[src/rtl/mux_4to1_arbiter.sv]
`default_nettype none
// ============================================================================
// Module   : mux_4to1_arbiter
// Purpose  : Round-robin arbiter driving a dual-rail select for a shared 4:1
//            mux, with a settling cycle before each grant and timeout preemption.
// Revision : 1.0 - initial release
// ============================================================================
module mux_4to1_arbiter #(
  parameter int unsigned HOLD_MAX = 16,
  parameter int unsigned CNT_W    = 5
) (
  input  logic       Clk,
  input  logic       _Reset,
  input  logic [3:0] Req,
  output logic [3:0] Grant,
  output logic [1:0] Select,
  output logic [1:0] _Select,
  output logic       Valid,
  output logic       Preempt
);

  typedef enum logic [1:0] {
    S_IDLE   = 2'd0,
    S_SWITCH = 2'd1,
    S_GRANT  = 2'd2
  } state_t;

  localparam logic [CNT_W-1:0] C_CNT_MAX   = '1;
  localparam logic [CNT_W-1:0] C_HOLD_LAST = CNT_W'(HOLD_MAX - 1);
  localparam logic             C_PREEMPT   = (HOLD_MAX != 0);

  state_t           r_state;
  logic [1:0]       r_win;
  logic [1:0]       r_last;
  logic [CNT_W-1:0] r_cnt;
  logic [3:0]       r_grant;
  logic [1:0]       r_sel;
  logic [1:0]       r_sel_n;
  logic             r_valid;
  logic             r_preempt;

  state_t           w_state;
  logic [1:0]       w_win;
  logic [1:0]       w_last;
  logic [CNT_W-1:0] w_cnt;
  logic [3:0]       w_grant;
  logic [1:0]       w_sel;
  logic             w_valid;
  logic             w_preempt;

  logic [3:0]       w_win_oh;
  logic [3:0]       w_others;
  logic [1:0]       w_pick_idle;
  logic [1:0]       w_pick_next;

  // First set bit of req, scanning upward from start and wrapping.
  function automatic logic [1:0] rr_pick(input logic [3:0] req, input logic [1:0] start);
    logic [1:0] idx;
    logic [1:0] res;
    logic       found;
    res   = start;
    found = 1'b0;
    for (int k = 0; k < 4; k++) begin
      idx = start + 2'(k);
      if (!found && req[idx]) begin
        res   = idx;
        found = 1'b1;
      end
    end
    return res;
  endfunction

  assign w_win_oh    = 4'b0001 << r_win;
  assign w_others    = Req & ~w_win_oh;
  assign w_pick_idle = rr_pick(Req, r_last + 2'd1);
  assign w_pick_next = rr_pick(w_others, r_win + 2'd1);

  always_comb begin
    w_state   = r_state;
    w_win     = r_win;
    w_last    = r_last;
    w_cnt     = r_cnt;
    w_grant   = r_grant;
    w_sel     = r_sel;
    w_valid   = r_valid;
    w_preempt = 1'b0;

    case (r_state)
      S_IDLE: begin
        w_grant = 4'b0000;
        w_valid = 1'b0;
        if (|Req) begin
          w_win   = w_pick_idle;
          w_sel   = w_pick_idle;
          w_state = S_SWITCH;
        end
      end

      S_SWITCH: begin
        if (Req[r_win]) begin
          w_state = S_GRANT;
          w_grant = w_win_oh;
          w_valid = 1'b1;
          w_cnt   = '0;
        end else begin
          w_state = S_IDLE;
        end
      end

      S_GRANT: begin
        if (r_cnt != C_CNT_MAX) begin
          w_cnt = r_cnt + 1'b1;
        end
        // Release takes precedence over a coincident timeout.
        if (!Req[r_win]) begin
          w_grant = 4'b0000;
          w_valid = 1'b0;
          w_last  = r_win;
          if (|w_others) begin
            w_win   = w_pick_next;
            w_sel   = w_pick_next;
            w_state = S_SWITCH;
          end else begin
            w_state = S_IDLE;
          end
        end else if (C_PREEMPT && (r_cnt == C_HOLD_LAST) && (|w_others)) begin
          w_grant   = 4'b0000;
          w_valid   = 1'b0;
          w_preempt = 1'b1;
          w_last    = r_win;
          w_win     = w_pick_next;
          w_sel     = w_pick_next;
          w_state   = S_SWITCH;
        end
      end

      default: begin
        w_state = S_IDLE;
        w_grant = 4'b0000;
        w_valid = 1'b0;
      end
    endcase
  end

  always_ff @(posedge Clk or negedge _Reset) begin
    if (!_Reset) begin
      r_state   <= S_IDLE;
      r_win     <= 2'd0;
      r_last    <= 2'd3;
      r_cnt     <= '0;
      r_grant   <= 4'b0000;
      r_sel     <= 2'b00;
      r_sel_n   <= 2'b11;
      r_valid   <= 1'b0;
      r_preempt <= 1'b0;
    end else begin
      r_state   <= w_state;
      r_win     <= w_win;
      r_last    <= w_last;
      r_cnt     <= w_cnt;
      r_grant   <= w_grant;
      r_sel     <= w_sel;
      r_sel_n   <= ~w_sel;
      r_valid   <= w_valid;
      r_preempt <= w_preempt;
    end
  end

  assign Grant   = r_grant;
  assign Select  = r_sel;
  assign _Select = r_sel_n;
  assign Valid   = r_valid;
  assign Preempt = r_preempt;

endmodule
`default_nettype wire

[config.mk]
export PLATFORM = ihp-sg13g2
export DESIGN_NAME = mux_4to1_arbiter
export DESIGN_NICKNAME = d
export VERILOG_FILES = /design/src/rtl/mux_4to1_arbiter.sv
export SDC_FILE = /design/constraint.sdc
export NUM_CORES = 1
export LEC_CHECK = 0
export ABC_CLOCK_PERIOD_IN_PS = 1800
export BUFFER_PORTS_ARGS = -buffer_cell sg13g2_buf_2
export CORE_MARGIN = 20
export CORE_UTILIZATION = 30
export CTS_CLUSTER_DIAMETER = 60
export DETAILED_ROUTE_END_ITERATION = 16
export GPL_ROUTABILITY_DRIVEN = 1
export SLEW_MARGIN = 25
export SYNTH_ARGS = -nofsm -noshare
export SYNTH_HDL_FRONTEND = slang
export SYNTH_SLANG_ARGS = --single-unit
[constraint.sdc]
create_clock -name Clk -period 1.8 [get_ports Clk]
set_clock_uncertainty 0.2 [all_clocks]
set_input_delay 0.36 -clock Clk [delete_from_list [all_inputs] [get_ports Clk]]
set_output_delay 0.36 -clock Clk [all_outputs]
set_load 0.005 [all_outputs]
=== After elaboration in Yosys (flattened, before gate mapping) ===
Cells that the tools add are included.

* Add/sub/neg operators: 9
* Magnitude comparators: 9
* Eq/ne operators: 10
* Shift-type cells: 1
* Mux-type cells: 62
* Bitwise logic cells: 3
* Reductions and logical operators: 23

{| class="wikitable"
|+ Operators by type and width
! kind !! number
|-
| $mux 2 || 20
|-
| $lt 2x3->1 const B || 9
|-
| $mux 1 || 22
|-
| $bmux 1 s2 || 9
|-
| $mux 4 || 3
|-
| $mux 5 || 2
|-
| $pmux 5 s2 || 1
|-
| $add 2x1->2 const B || 4
|-
| $add 2x2->2 const B || 4
|-
| $pmux 2 s2 || 2
|-
| $pmux 4 s2 || 1
|-
| $reduce_or 4->1 || 2
|-
| $logic_and 1x1->1 || 7
|-
| $logic_not 1->1 || 6
|-
| $ne 2x2->1 const B || 3
|-
| $ne 3x3->1 const B || 2
|-
| $pmux 2 s3 || 1
|-
| $reduce_and 2->1 || 3
|-
| $add 5x1->5 const B || 1
|-
| $eq 5x4->1 const B || 1
|-
| $ne 5x5->1 const B || 1
|-
| $and 4x4->4 || 1
|-
| $not 4->4 || 1
|-
| $reduce_and 4->1 || 1
|-
| 9 further kinds || 10
|}

* Bits in registers: 21
* Input bits: 6
* Output and inout bits: 10
* Word-level logic and storage cells: 126

=== Depth between registers and ports, before layout ===
Gate-level depths: netlist of the first run.

* Word-level depth: 19
* Mapped depth: 7

=== Worst setup path after synthesis of the first run ===
OpenSTA, ideal clock, no wires.

* Path kind: input-to-reg
* From: input Req[3]
* To: register r_last[0]
* Arrival time: 1.059 ns
* Data required time: 1.478 ns
* Path slack: 0.419 ns
* Stages: 6
* Cells stage by stage: buf_4 > nor2_1 > nand3b_1 > nand4_1 > a21oi_2 > mux2_1

* Cells in the longest elaborated chain, start to end: 5

{| class="wikitable"
|+ RTL lines
! element !! RTL line !! source
|-
| from (decl) || 14 || <nowiki>input logic [3:0] Req,</nowiki>
|-
| $and 4x4->4 || 74 || <nowiki>assign w_others = Req & ~w_win_oh;</nowiki>
|-
| $reduce_or 4->1 || 126 || <nowiki>end else if (C_PREEMPT && (r_cnt == C_HOLD_LAST) && (|w_others)) begin</nowiki>
|-
| $logic_and 1x1->1 || 126 ||
|-
| $ne 2x1->1 (no source line) || -- ||
|-
| $reduce_and 2->1 (no source line) || -- ||
|-
| to (signal assigned) || 159 || <nowiki>r_last <= w_last;</nowiki>
|-
| to (decl) || 34 || <nowiki>logic [1:0] r_last;</nowiki>
|}

Parallel ways exist; a longest one is shown, timed or not. The select of a mux whose other input is x is not followed.
A chain may end at the register's enable or synchronous reset.

=== Worst setup path after layout of the first run ===
* From: register r_win[0]
* To: register r_sel[0] (netlist: Select[0])

* Cells in the longest elaborated chain, start to end: 18

{| class="wikitable"
|+ RTL lines
! element !! RTL line !! source
|-
| from (decl) || 33 || <nowiki>logic [1:0] r_win;</nowiki>
|-
| from (signal assigned) || 158 || <nowiki>r_win <= w_win;</nowiki>
|-
| parallel branches: the longest is 16 deep, another holds $add 2x1->2 || -- ||
|-
| $mux 2 * || 115 || <nowiki>if (!Req[r_win]) begin</nowiki>
|-
| $pmux 2 s2 * || 88 || <nowiki>case (r_state)</nowiki>
|-
| net w_sel[0] || 47 || <nowiki>logic [1:0] w_sel;</nowiki>
|-
| to (signal assigned) || 162 || <nowiki>r_sel <= w_sel;</nowiki>
|-
| to (decl) || 37 || <nowiki>logic [1:0] r_sel;</nowiki>
|}

Mark *: on every way through the listed nets, which the timed path passes. The select of a mux whose other input is x is not followed.

==> run_results.csv, run 1 <==
group,metric,value,unit
status,outcome,"complete, no violations",
sta,layout_min_cycle_time,1.526,ns
worst_setup_path,wp_data_required,1.66,ns
clocking,cts-htree-levels,2,
floorplan,die_area,16140,µm²
sta,period_utilization_post_route,0.8478,
floorplan,fp.dieH,127.1,µm
sta,totalNegativeSetupSlack,0,ns
worst_hold_path,min_delay_path_depth,2,
placement,dp_worst_setup_slack,0.1878,ns
worst_setup_path,critical_path.max_fanout,7,
yosys,most_common_flop_cell_mapped_by_yosys,"sg13g2_dfrbpq_1",
route,detail_route.vias_per_cell,6.112,
final_layout,postLayoutCoreUtil,0.3408,
worst_setup_path,setup.worst_path.end_class,"register",
sta,timing_max_transition_violations_final,0,
final_layout,layout.cell_area.non_filler,2462,µm²
floorplan,num_tap_cells,0,
route,wirelength,3778,µm
route,detail-route-antenna-nets,0,
yosys,synthesis.instances,143,
yosys,synth_area,2273,µm²
yosys,synth-seq-area-share,0.4525,
placement,place_area,2373,µm²
clocking,post_cts.repair.setup_buffers,0,
sta,tightest_slew,0.2292,ns
final_layout,fraction_of_final_layout_cells_sized_beyond_drive_strength_1,0.1471,
yosys,postSynthNetCount,149,
route,route.detailed.wl_per_inst,22.22,µm
pwr,fin_total_pwr,1.747,mW
grt,grt.overflow.total,0,
grt,grt_pass1_wl,6343,µm
placement,routabilityCongestion,0.4773,
worst_setup_path,wp_data_arrival,1.38,ns
yosys,post_synth.cell_area_avg,15.90,µm²
route,drt_first_iter_violations,67,
placement,numPortBuffers,15,
sta,report.final.hold_viol_count,0,
grt,grt_pass1_vias,1130,
sta,fanout_violations,0,
clocking,ctsLongestPathBuffers,2,
clocking,cts_resized,0,
floorplan,die_width,127.1,µm
yosys,yosys_register_bits,21,
clocking,postCtsHoldBufs,0,
floorplan,core.rowCount,22,
pwr,powerDensity,709.7,nW/µm²
pwr,leakage,303.9,nW
floorplan,placeableCoreArea,7225,µm²
run,max_capacitance_violation_count,0,
sta,setup_ws,0.2740,ns
worst_setup_path,setup.worst_path.start_class,"register",
final_layout,finish.net_count,175,
worst_setup_path,reg2regPathDepth,7,
yosys,synth_warnings,1,
grt,grt_start_max_net_pins,9,
clocking,clk-insertion-delay-late,0.19,ns
grt,grt_antenna_before_repair,0,
sta,fmax,655.3,MHz
placement,post-dp-hpwl,2824,µm
grt,all_layer_gr_usage,0.03477,
yosys,synth_cell_type_count,33,
route,routed-via-count,1039,
final_layout,number_of_antenna_diodes,0,
floorplan,initial_core_util,0.3147,
clocking,cts_tree,"done",
sta,grt_setup_unrepaired,"false",
final_layout,syn2layout_area_growth,8.300,%
worst_hold_path,holdCritPathClass,"register to register",
route,drcViolationCount,0,
pwr,irDropWorstVdd,3.214,mV
clocking,cts_made_buffers,5,
clocking,clk_root_buffer_cell,"sg13g2_buf_4",
floorplan,boundaryPins,16,
clocking,clkSlewWorstSetupHoldPaths,0.04,ns
sta,slew-limit-headroom,0.9086,
sta,finalSetupViolCount,0,
clocking,cts.sink_count,21,
worst_setup_path,path_class,"register to register",
route,detail_route.first_pass.iterations,4,
-- cells in the mapped netlist, types with 2 or more instances --
cell	count	area, µm²
sg13g2_dfrbpq_1	21	1029
sg13g2_a22oi_1	4	43.39
sg13g2_nor2_2	2	21.77
sg13g2_buf_2	3	27.22
sg13g2_o21ai_1	17	154.2
sg13g2_nand2b_1	4	36.29
sg13g2_a21o_1	3	38.10
sg13g2_nor2_1	6	43.55
sg13g2_buf_4	3	43.55
sg13g2_nand2_1	12	87.09
sg13g2_inv_1	15	81.65
sg13g2_a21oi_1	4	36.29
sg13g2_a221oi_1	3	43.55
sg13g2_nor3_1	4	36.29
sg13g2_mux2_1	6	108.9
sg13g2_and2_1	3	27.22
sg13g2_nand4_1	5	54.43
sg13g2_nor2b_1	5	45.36
sg13g2_and4_1	2	29.03
sg13g2_nand3_1	8	72.58
-- per-layer routing --
layer   vias up  routed length [µm]  track usage
Metal4        0                  17            0
Metal3        4                1750      0.06086
Metal5        -                   0            0
Metal2      468                2011      0.08043
Metal1      567                   -            -
-- where the power goes --
part / switching (mW) / internal [mW]
Clock: 0.102 / 0.107
Combinational: 0.295 / 0.271
Sequential: 0.0981 / 0.873
Total: 0.495 / 1.25
-- layout make-up --
| cell class | instances | area, µm² |
|---|---|---|
| timing repair buffer | 27 | 223.2 |
| multi-input combinational | 98 | 1032 |
| clock inverter | 3 | 16.33 |
| sequential | 21 | 1029 |
| fill | 493 | 4763 |
| clock buffer | 5 | 72.58 |
| inverter | 16 | 88.91 |
-- placed cells by master (no fill, tap or decap), drive strengths merged --
cell type,n
buf,32
nand4,5
and4,2
xnor2,1
nor4,1
dfrbpq,21
nand2,12
a22oi,4
inv,19
or4,1
a221oi,3
o21ai,17
nand2b,5
mux2,6
nor2b,5
or3,1
and3,1
a21o,3
mux4,1
nor3,4
a21oi,5
or2,1
nor2,8
and2,3
nand3,8
nand3b,1
-- sequential cells by signal (all words and copies together), names as in the netlist --
signal   count
r_cnt        5
Grant        4
Select       2
_Select      2
r_last       2
r_state      2
r_win        2
Preempt      1
Valid        1
-- per-stage QoR --
| stage | hold slack (ns) | cells |
|---|---|---|
| 4_1_cts | 0.09974 | 170 |
| 3_5_place_dp | 0.07650 | 162 |
| 6_report | 0.09166 | 170 |
| 5_1_grt | 0.1183 | 170 |
| 3_3_place_gp | 0.08064 | 162 |
| 2_1_floorplan | 0.07090 | 143 |
-- path summary, 6_finish.rpt --
check,from,to,slack (ns)
setup / recovery,r_win[0],Select[0],0.27
hold / removal,Valid,Valid,0.09
setup reg to reg,r_win[0],Select[0],0.27
hold reg to reg,Valid,Valid,0.09
max in group asynchronous,_Reset,Select[0],0.91
min in group asynchronous,_Reset,r_cnt[2],0.20
-- kinds of logic after synthesis --
| logic type | after synthesis | synth area share |
|---|---|---|
| mux | 7 | 0.06465 |
| flops | 21 | 0.4525 |
| simple gates | 58 | 0.2378 |
| compound gates | 32 | 0.1452 |
| xor+xnor | 1 | 0.006385 |
| buf+inv | 24 | 0.09338 |
-- worst max-delay path, cell delays in order (launching register included) --
cell	delay, ns
sg13g2_dfrbpq_1	0.24
sg13g2_buf_1	0.18
sg13g2_mux2_1	0.19
sg13g2_or4_1	0.20
sg13g2_and4_1	0.13
sg13g2_nor2_2	0.10
sg13g2_inv_2	0.06
sg13g2_o21ai_1	0.09
Note: power is estimated with default switching activity, not from simulation.
==> run 2: changes to the inputs <==
--- a/config.mk
+++ b/config.mk
@@ -5,7 +5,8 @@
 export SDC_FILE = /design/constraint.sdc
 export NUM_CORES = 1
 export LEC_CHECK = 0
-export ABC_CLOCK_PERIOD_IN_PS = 1800
+export ABC_AREA = 1
+export ABC_CLOCK_PERIOD_IN_PS = 1430
 export BUFFER_PORTS_ARGS = -buffer_cell sg13g2_buf_2
 export CORE_MARGIN = 20
 export CORE_UTILIZATION = 30
==> constraint.sdc (replaced) <==
create_clock -name Clk -period 1.43 [get_ports Clk]
set_clock_uncertainty 0.2 [all_clocks]
set_input_delay 0.286 -clock Clk [delete_from_list [all_inputs] [get_ports Clk]]
set_output_delay 0.286 -clock Clk [all_outputs]
set_load 0.005 [all_outputs]
==> run 2 against run 1 <==
Compared with the run above: the run now ends with negative setup slack unresolved; synthesized cell count increased by 52%; fmax is 4.0% higher; worst setup slack got worse by 0.31 ns; synthesized area increased by 17%; core utilization is 4.8 points higher; global-route usage rose by 0.60 points.
==> run_results.csv, run 2 <==
group,metric,value,unit
status,outcome,"finished with violations",
status,violations,"negative setup slack",
floorplan,placeableCoreArea,8535,µm²
grt,grt_pass1_wl,8373,µm
sta,finalSetupViolCount,4,
worst_setup_path,crit_start,"r_win[0]",
sta,fanout_violations,0,
grt,grt_pass1_vias,1463,
floorplan,initial_core_util,0.3123,
worst_setup_path,wp_data_required,1.30,ns
pwr,share_of_total_power_in_combinational_logic,0.542,
placement,routabilityCongestion,0.4707,
worst_setup_path,setup.worst_path.start_class,"register",
final_layout,fraction_of_final_layout_cells_sized_beyond_drive_strength_1,0.2397,
route,routed-via-count,1511,
floorplan,core.rowCount,24,
clocking,cts_made_buffers,5,
worst_hold_path,hold_start,"Valid",
yosys,synthesis.instances,217,
pwr,sw_frac_of_total,0.3833,
worst_setup_path,crit_chain,"buf_1, xnor2_1, nand2_1, o21ai_1, nand2_2, nand2_2, nand3_1, nand3_1, nand2b_1, nand2_1",
floorplan,boundaryPins,16,
worst_setup_path,timing.reg2reg.setup_slack,-0.04,ns
clocking,clk_root_buffer_cell,"sg13g2_buf_4",
clocking,cts-htree-levels,2,
sta,setup_ws,-0.03669,ns
yosys,synth_area,2665,µm²
sta,totalNegativeSetupSlack,-0.08961,ns
route,route.detailed.wl_per_inst,17.62,µm
worst_setup_path,wp_data_arrival,1.34,ns
pwr,power.share.clock,0.081,
clocking,clk-insertion-delay-late,0.19,ns
worst_hold_path,holdCritPathClass,"register to register",
final_layout,mostFrequentLayoutCells,"56 x sg13g2_nand2_1, 49 x sg13g2_buf_1, 25 x sg13g2_inv_1",
sta,grt_setup_unrepaired,"true",
yosys,post_synth_main_area_contributors,"sg13g2_dfrbpq_1 39%, sg13g2_nand2_1 20%, sg13g2_nor2_1 6.5%",
placement,dpl.cell_count,272,
grt,grt.overflow.total,0,
worst_hold_path,hold_end,"Valid",
pwr,seq_power_share,0.376,
yosys,synth_top_cell_area_share,0.3860,
final_layout,finish.net_count,297,
worst_hold_path,min_delay_path_depth,2,
final_layout,largest_reg_flops,5,
final_layout,layout.cells.most_common,"sg13g2_nand2_1",
yosys,synth-seq-area-share,0.3860,
pwr,leakage,337.3,nW
final_layout,syn2layout_area_growth,24.37,%
route,drt_first_iter_violations,83,
sta,timing_max_transition_violations_final,0,
yosys,most_common_flop_cell_mapped_by_yosys,"sg13g2_dfrbpq_1",
clocking,clkSlewWorstSetupHoldPaths,0.05,ns
yosys,synth_warnings,1,
yosys,postSynthNetCount,223,
placement,dp_worst_setup_slack,-0.09916,ns
sta,period_utilization_post_route,1.026,
clocking,ctsLongestPathBuffers,2,
route,detail-route-antenna-nets,0,
worst_setup_path,reg2regPathDepth,10,
sta,fmax,681.8,MHz
yosys,synth_largest_area_cell,"sg13g2_dfrbpq_1",
route,detail_route.vias_per_cell,5.175,
worst_setup_path,setup.worst_path.end_class,"register",
final_layout,registers.top_by_ff_count,"r_cnt",
yosys,post_synth.cell_area_avg,12.28,µm²
sta,report.final.hold_viol_count,0,
pwr,irDropWorstVdd,11.20,mV
grt,grt_start_max_net_pins,9,
worst_setup_path,rr_startpoint,"r_win[0]",
final_layout,number_of_standard_cells_in_the_final_layout_excluding_fillers,292,
floorplan,fp.dieH,134.3,µm
sta,layout_min_cycle_time,1.467,ns
grt,grt_antenna_before_repair,0,
route,drcViolationCount,0,
placement,post-dp-hpwl,3975,µm
floorplan,die_area,18020,µm²
clocking,cts.sink_count,21,
worst_setup_path,crit_path_max_incr_delay,0.24,ns
clocking,postCtsHoldBufs,0,
run,max_capacitance_violation_count,0,
worst_setup_path,path_class,"register to register",
yosys,post_synth_most_frequent_cells,"73 x sg13g2_nand2_1, 24 x sg13g2_nor2_1, 22 x sg13g2_inv_1",
worst_setup_path,critical-path-slowest-cell,"sg13g2_dfrbpq_2",
route,wirelength,5144,µm
worst_setup_path,worstReg2RegEnd,"_Select[1]",
placement,numPortBuffers,15,
yosys,synth_cell_type_count,22,
floorplan,num_tap_cells,0,
pwr,powerDensity,1003,nW/µm²
yosys,synth_most_common_cell,"sg13g2_nand2_1",
grt,all_layer_gr_usage,0.04080,
yosys,yosys_register_bits,21,
route,detail_route.first_pass.iterations,4,
worst_setup_path,critical_path.max_fanout,6,
final_layout,number_of_antenna_diodes,0,
pwr,netsw,1.274,mW
floorplan,die_width,134.3,µm
sta,slew-limit-headroom,0.9089,
sta,tightest_slew,0.2285,ns
clocking,cts_tree,"done",
pwr,cell_internal_pwr,2.049,mW
==> run 2: changes by cell type in the layout (fill, tap and decap cells not counted), sizes merged, moves of 3 or more <==
cell    delta
nand2     +67
buf       +43
a221oi     -3
nand3     +10
a21o       -3
nor3       -3
nor2      +19
nand4      -4
nor2b      -3
nand2b     +4
mux2       -6
inv       +11
==> run 2: worst max path at each step <==
| stage | to | slack, ns |
|---|---|---|
| 2_1_floorplan | Select[0] | 0.07 |
| 3_3_place_gp | _Select[0] | -0.06 |
| 3_5_place_dp | _Select[1] | -0.1 |
| 4_1_cts | r_win[0] | 0.002 |
| 5_1_grt | _Select[1] | -0.12 |
| 6_report | _Select[1] | -0.04 |
==> run 2: what timing repair did <==
item | CTS | global route
pin swaps | 0 | 18
setup endpoints to repair | 11 | 18
resized for setup | 3 | 27
cloned | 0 | 0
setup buffers | 0 | 12
hold endpoints to repair | 0 | 0
==> run 2: layout make-up <==
class / count / area, µm²
Clock buffer: 5 / 72.58
Timing Repair Buffer: 70 / 560.7
Fill cell: 571 / 5220
Clock inverter: 3 / 16.33
Sequential cell: 21 / 1034
Inverter: 27 / 156.0
Multi-Input combinational cell: 166 / 1475
==> run 2: logic make-up after synthesis <==
kind of cell | after synthesis | share of synthesized area
xor+xnor | 4 | 0.02178
buf+inv | 30 | 0.09326
simple gates | 139 | 0.4193
flops | 21 | 0.3860
compound gates | 23 | 0.07962
==> run 2: worst max-delay path, delay by kind of cell (launching register included) <==
kind	cells	cell delay [ns]
buf+inv	1	0.10
flops	1	0.24
simple gates	7	0.55
compound gates	1	0.08
xor+xnor	1	0.18
==> run 2: per-stage QoR <==
stage	instance area (µm²)	hold WS (ns)	total power [mW]	utilization
floorplan	2665	0.06836	2.364	-
global placement	3039	0.07761	2.778	0.3561
detailed placement	3039	0.08079	2.798	0.3561
CTS	3133	0.09405	3.086	0.3671
global route	3315	0.1050	3.610	0.3884
finish	3315	0.08350	3.323	0.3884
==> run 2: power by group through the flow <==
stage	Combinational (mW)	Sequential, mW	Clock [mW]
4_1_cts	1.55	1.26	0.278
3_3_place_gp	1.53	1.25	0
2_1_floorplan	1.15	1.22	0
6_report	1.80	1.25	0.271
5_1_grt	2.04	1.27	0.300
3_5_place_dp	1.54	1.26	0
==> run 2: routing by layer <==
metal   global-route usage  wire, µm  vias up
Metal5                   0         0        -
Metal4                   0       106        0
Metal3             0.06230      2217       34
Metal2              0.1065      2820      636
Metal1                   -         -      841
==> run 3: changes to the inputs <==
--- a/config.mk
+++ b/config.mk
@@ -10,9 +10,11 @@
 export BUFFER_PORTS_ARGS = -buffer_cell sg13g2_buf_2
 export CORE_MARGIN = 20
 export CORE_UTILIZATION = 30
+export CTS_BUF_LIST = sg13g2_buf_4 sg13g2_buf_8
 export CTS_CLUSTER_DIAMETER = 60
 export DETAILED_ROUTE_END_ITERATION = 16
 export GPL_ROUTABILITY_DRIVEN = 1
+export SKIP_LAST_GASP = 1
 export SLEW_MARGIN = 25
 export SYNTH_ARGS = -nofsm -noshare
 export SYNTH_HDL_FRONTEND = slang
==> run 3 against run 2 <==
Compared with the run above: the run still ends with negative setup slack unresolved; critical path type unchanged; final area decreased by 0.22%; routed wire length fell by 0.23%; core utilization is 0.085 points lower; die area unchanged; sequential share of layout area increased by 0.068 points; worst hold slack barely moved; critical path depth unchanged; sequential power hardly changed; fmax down 0.53%.
==> run_results.csv, run 3 (synthesis results as in run 2) <==
group,metric,value,unit
clocking,ctsLongestPathBuffers,2,
worst_setup_path,critical-path-slowest-cell,"sg13g2_dfrbpq_2",
worst_setup_path,path_class,"register to register",
worst_setup_path,wp_data_arrival,1.35,ns
route,detail_route.first_pass.iterations,4,
floorplan,initial_core_util,0.3123,
route,detail_route.vias_per_cell,5.171,
route,drt_first_iter_violations,71,
route,maxUsedRoutingLayer,"Metal4",
route,metal4WireLength,70,µm
sta,layout_min_cycle_time,1.475,ns
clocking,cts_made_buffers,5,
sta,period_utilization_post_route,1.031,
grt,grt_pass1_vias,1463,
grt,grt.overflow.total,0,
sta,fanout_violations,0,
worst_hold_path,holdCritPathClass,"register to register",
worst_setup_path,crit_path_max_incr_delay,0.24,ns
final_layout,syn2layout_area_growth,24.10,%
sta,slew-limit-headroom,0.9089,
worst_setup_path,setup.worst_path.start_class,"register",
sta,finalSetupViolCount,6,
clocking,clk-insertion-delay-late,0.19,ns
placement,post-dp-hpwl,3975,µm
grt,all_layer_gr_usage,0.04080,
route,wl_metal3,2219,µm
sta,report.final.hold_viol_count,0,
clocking,cts-htree-levels,2,
worst_setup_path,crit_chain,"buf_1, xnor2_1, nand2_1, o21ai_1, nand2_2, nand2_2, nand3_1, nand3_1, nand2b_1, nand2_1",
grt,grt_pass1_wl,8373,µm
worst_setup_path,reg2regPathDepth,10,
floorplan,core.rowCount,24,
route,drcViolationCount,0,
sta,holdWs,0.08350,ns
clocking,clkSlewWorstSetupHoldPaths,0.05,ns
route,detail-route-antenna-nets,0,
pwr,leakage,337.1,nW
sta,setup_ws,-0.04457,ns
placement,place_area,3039,µm²
final_layout,finish.net_count,297,
route,route.detailed.wl_per_inst,17.58,µm
grt,grt_start_max_net_pins,9,
sta,fmax,678.2,MHz
pwr,irDropWorstVdd,9.641,mV
floorplan,fp.dieH,134.3,µm
route,metal2Wirelength,2842,µm
floorplan,placeableCoreArea,8535,µm²
final_layout,largest_reg_flops,5,
final_layout,fraction_of_final_layout_cells_sized_beyond_drive_strength_1,0.2329,
final_layout,postLayoutCoreUtil,0.3875,
worst_hold_path,min_delay_path_depth,2,
final_layout,mostFrequentLayoutCells,"57 x sg13g2_nand2_1, 49 x sg13g2_buf_1, 25 x sg13g2_inv_1",
status,violations,"negative setup slack",
worst_setup_path,setup.worst_path.end_class,"register",
sta,tightest_slew,0.2285,ns
pwr,powerDensity,1002,nW/µm²
final_layout,number_of_antenna_diodes,0,
grt,grt_antenna_before_repair,0,
final_layout,registers.top_by_ff_count,"r_cnt",
sta,grt_setup_unrepaired,"true",
clocking,cts_tree,"done",
worst_setup_path,wp_data_required,1.30,ns
worst_setup_path,critical_path.max_fanout,6,
final_layout,layout.cell_area.non_filler,3308,µm²
sta,timing_max_transition_violations_final,0,
floorplan,die_area,18020,µm²
placement,routabilityCongestion,0.4707,
floorplan,die_width,134.3,µm
route,wirelength,5132,µm
status,outcome,"finished with violations",
run,max_capacitance_violation_count,0,
floorplan,boundaryPins,16,
floorplan,num_tap_cells,0,
clocking,cts.sink_count,21,
clocking,clk_root_buffer_cell,"sg13g2_buf_4",
final_layout,layout.cells.most_common,"sg13g2_nand2_1",
placement,numPortBuffers,15,
route,routed-via-count,1510,
==> run 3: area by class of cell <==
cell class	instances	area (µm²)
Multi-Input combinational cell	166	1468
Inverter	27	156.0
Timing Repair Buffer	70	560.7
Clock inverter	3	16.33
Fill cell	574	5227
Sequential cell	21	1034
Clock buffer	5	72.58
==> run 3: power by group <==
part           internal (mW)  switching (mW)
registers               1.13           0.120
logic                  0.779            1.01
clock network          0.135           0.137
total                   2.05            1.27
==> run 3: worst paths after layout <==
path | from | endpoint | slack (ns)
max | r_win[0] | _Select[1] | -0.04
min | Valid | Valid | 0.08
max reg2reg | r_win[0] | _Select[1] | -0.04
min reg2reg | Valid | Valid | 0.08
max in group asynchronous | _Reset | Grant[2] | 0.60
min in group asynchronous | _Reset | r_last[0] | 0.13
==> run 3: through the flow <==
stage	std cells	TNS (ns)	setup WS [ns]	power (mW)
2_1_floorplan	217	0	0.07289	2.364
3_3_place_gp	272	-0.4370	-0.05933	2.778
3_5_place_dp	272	-0.6926	-0.09916	2.798
4_1_cts	280	0	0.001698	3.086
5_1_grt	292	-0.8169	-0.1205	3.598
6_report	292	-0.1288	-0.04457	3.315
==> run 3: worst max-delay path, delay by kind of cell, from the launching register on <==
family          cells  cell delay [ns]
simple gates        7             0.55
flops               1             0.24
xor+xnor            1             0.18
buf+inv             1             0.10
compound gates      1             0.08
==> run 3: timing repair <==
item | 4_1_cts | 5_1_grt
resized for setup | 3 | 25
setup buffers | 0 | 12
pin swaps | 0 | 18
hold buffers | 0 | 0
endpoints found under the setup margin | 11 | 18
==> run 3: layer usage <==
metal,GRT usage,up-vias
Metal5,0,-
Metal4,0,0
Metal3,0.06230,26
Metal2,0.1065,642
Metal1,-,842
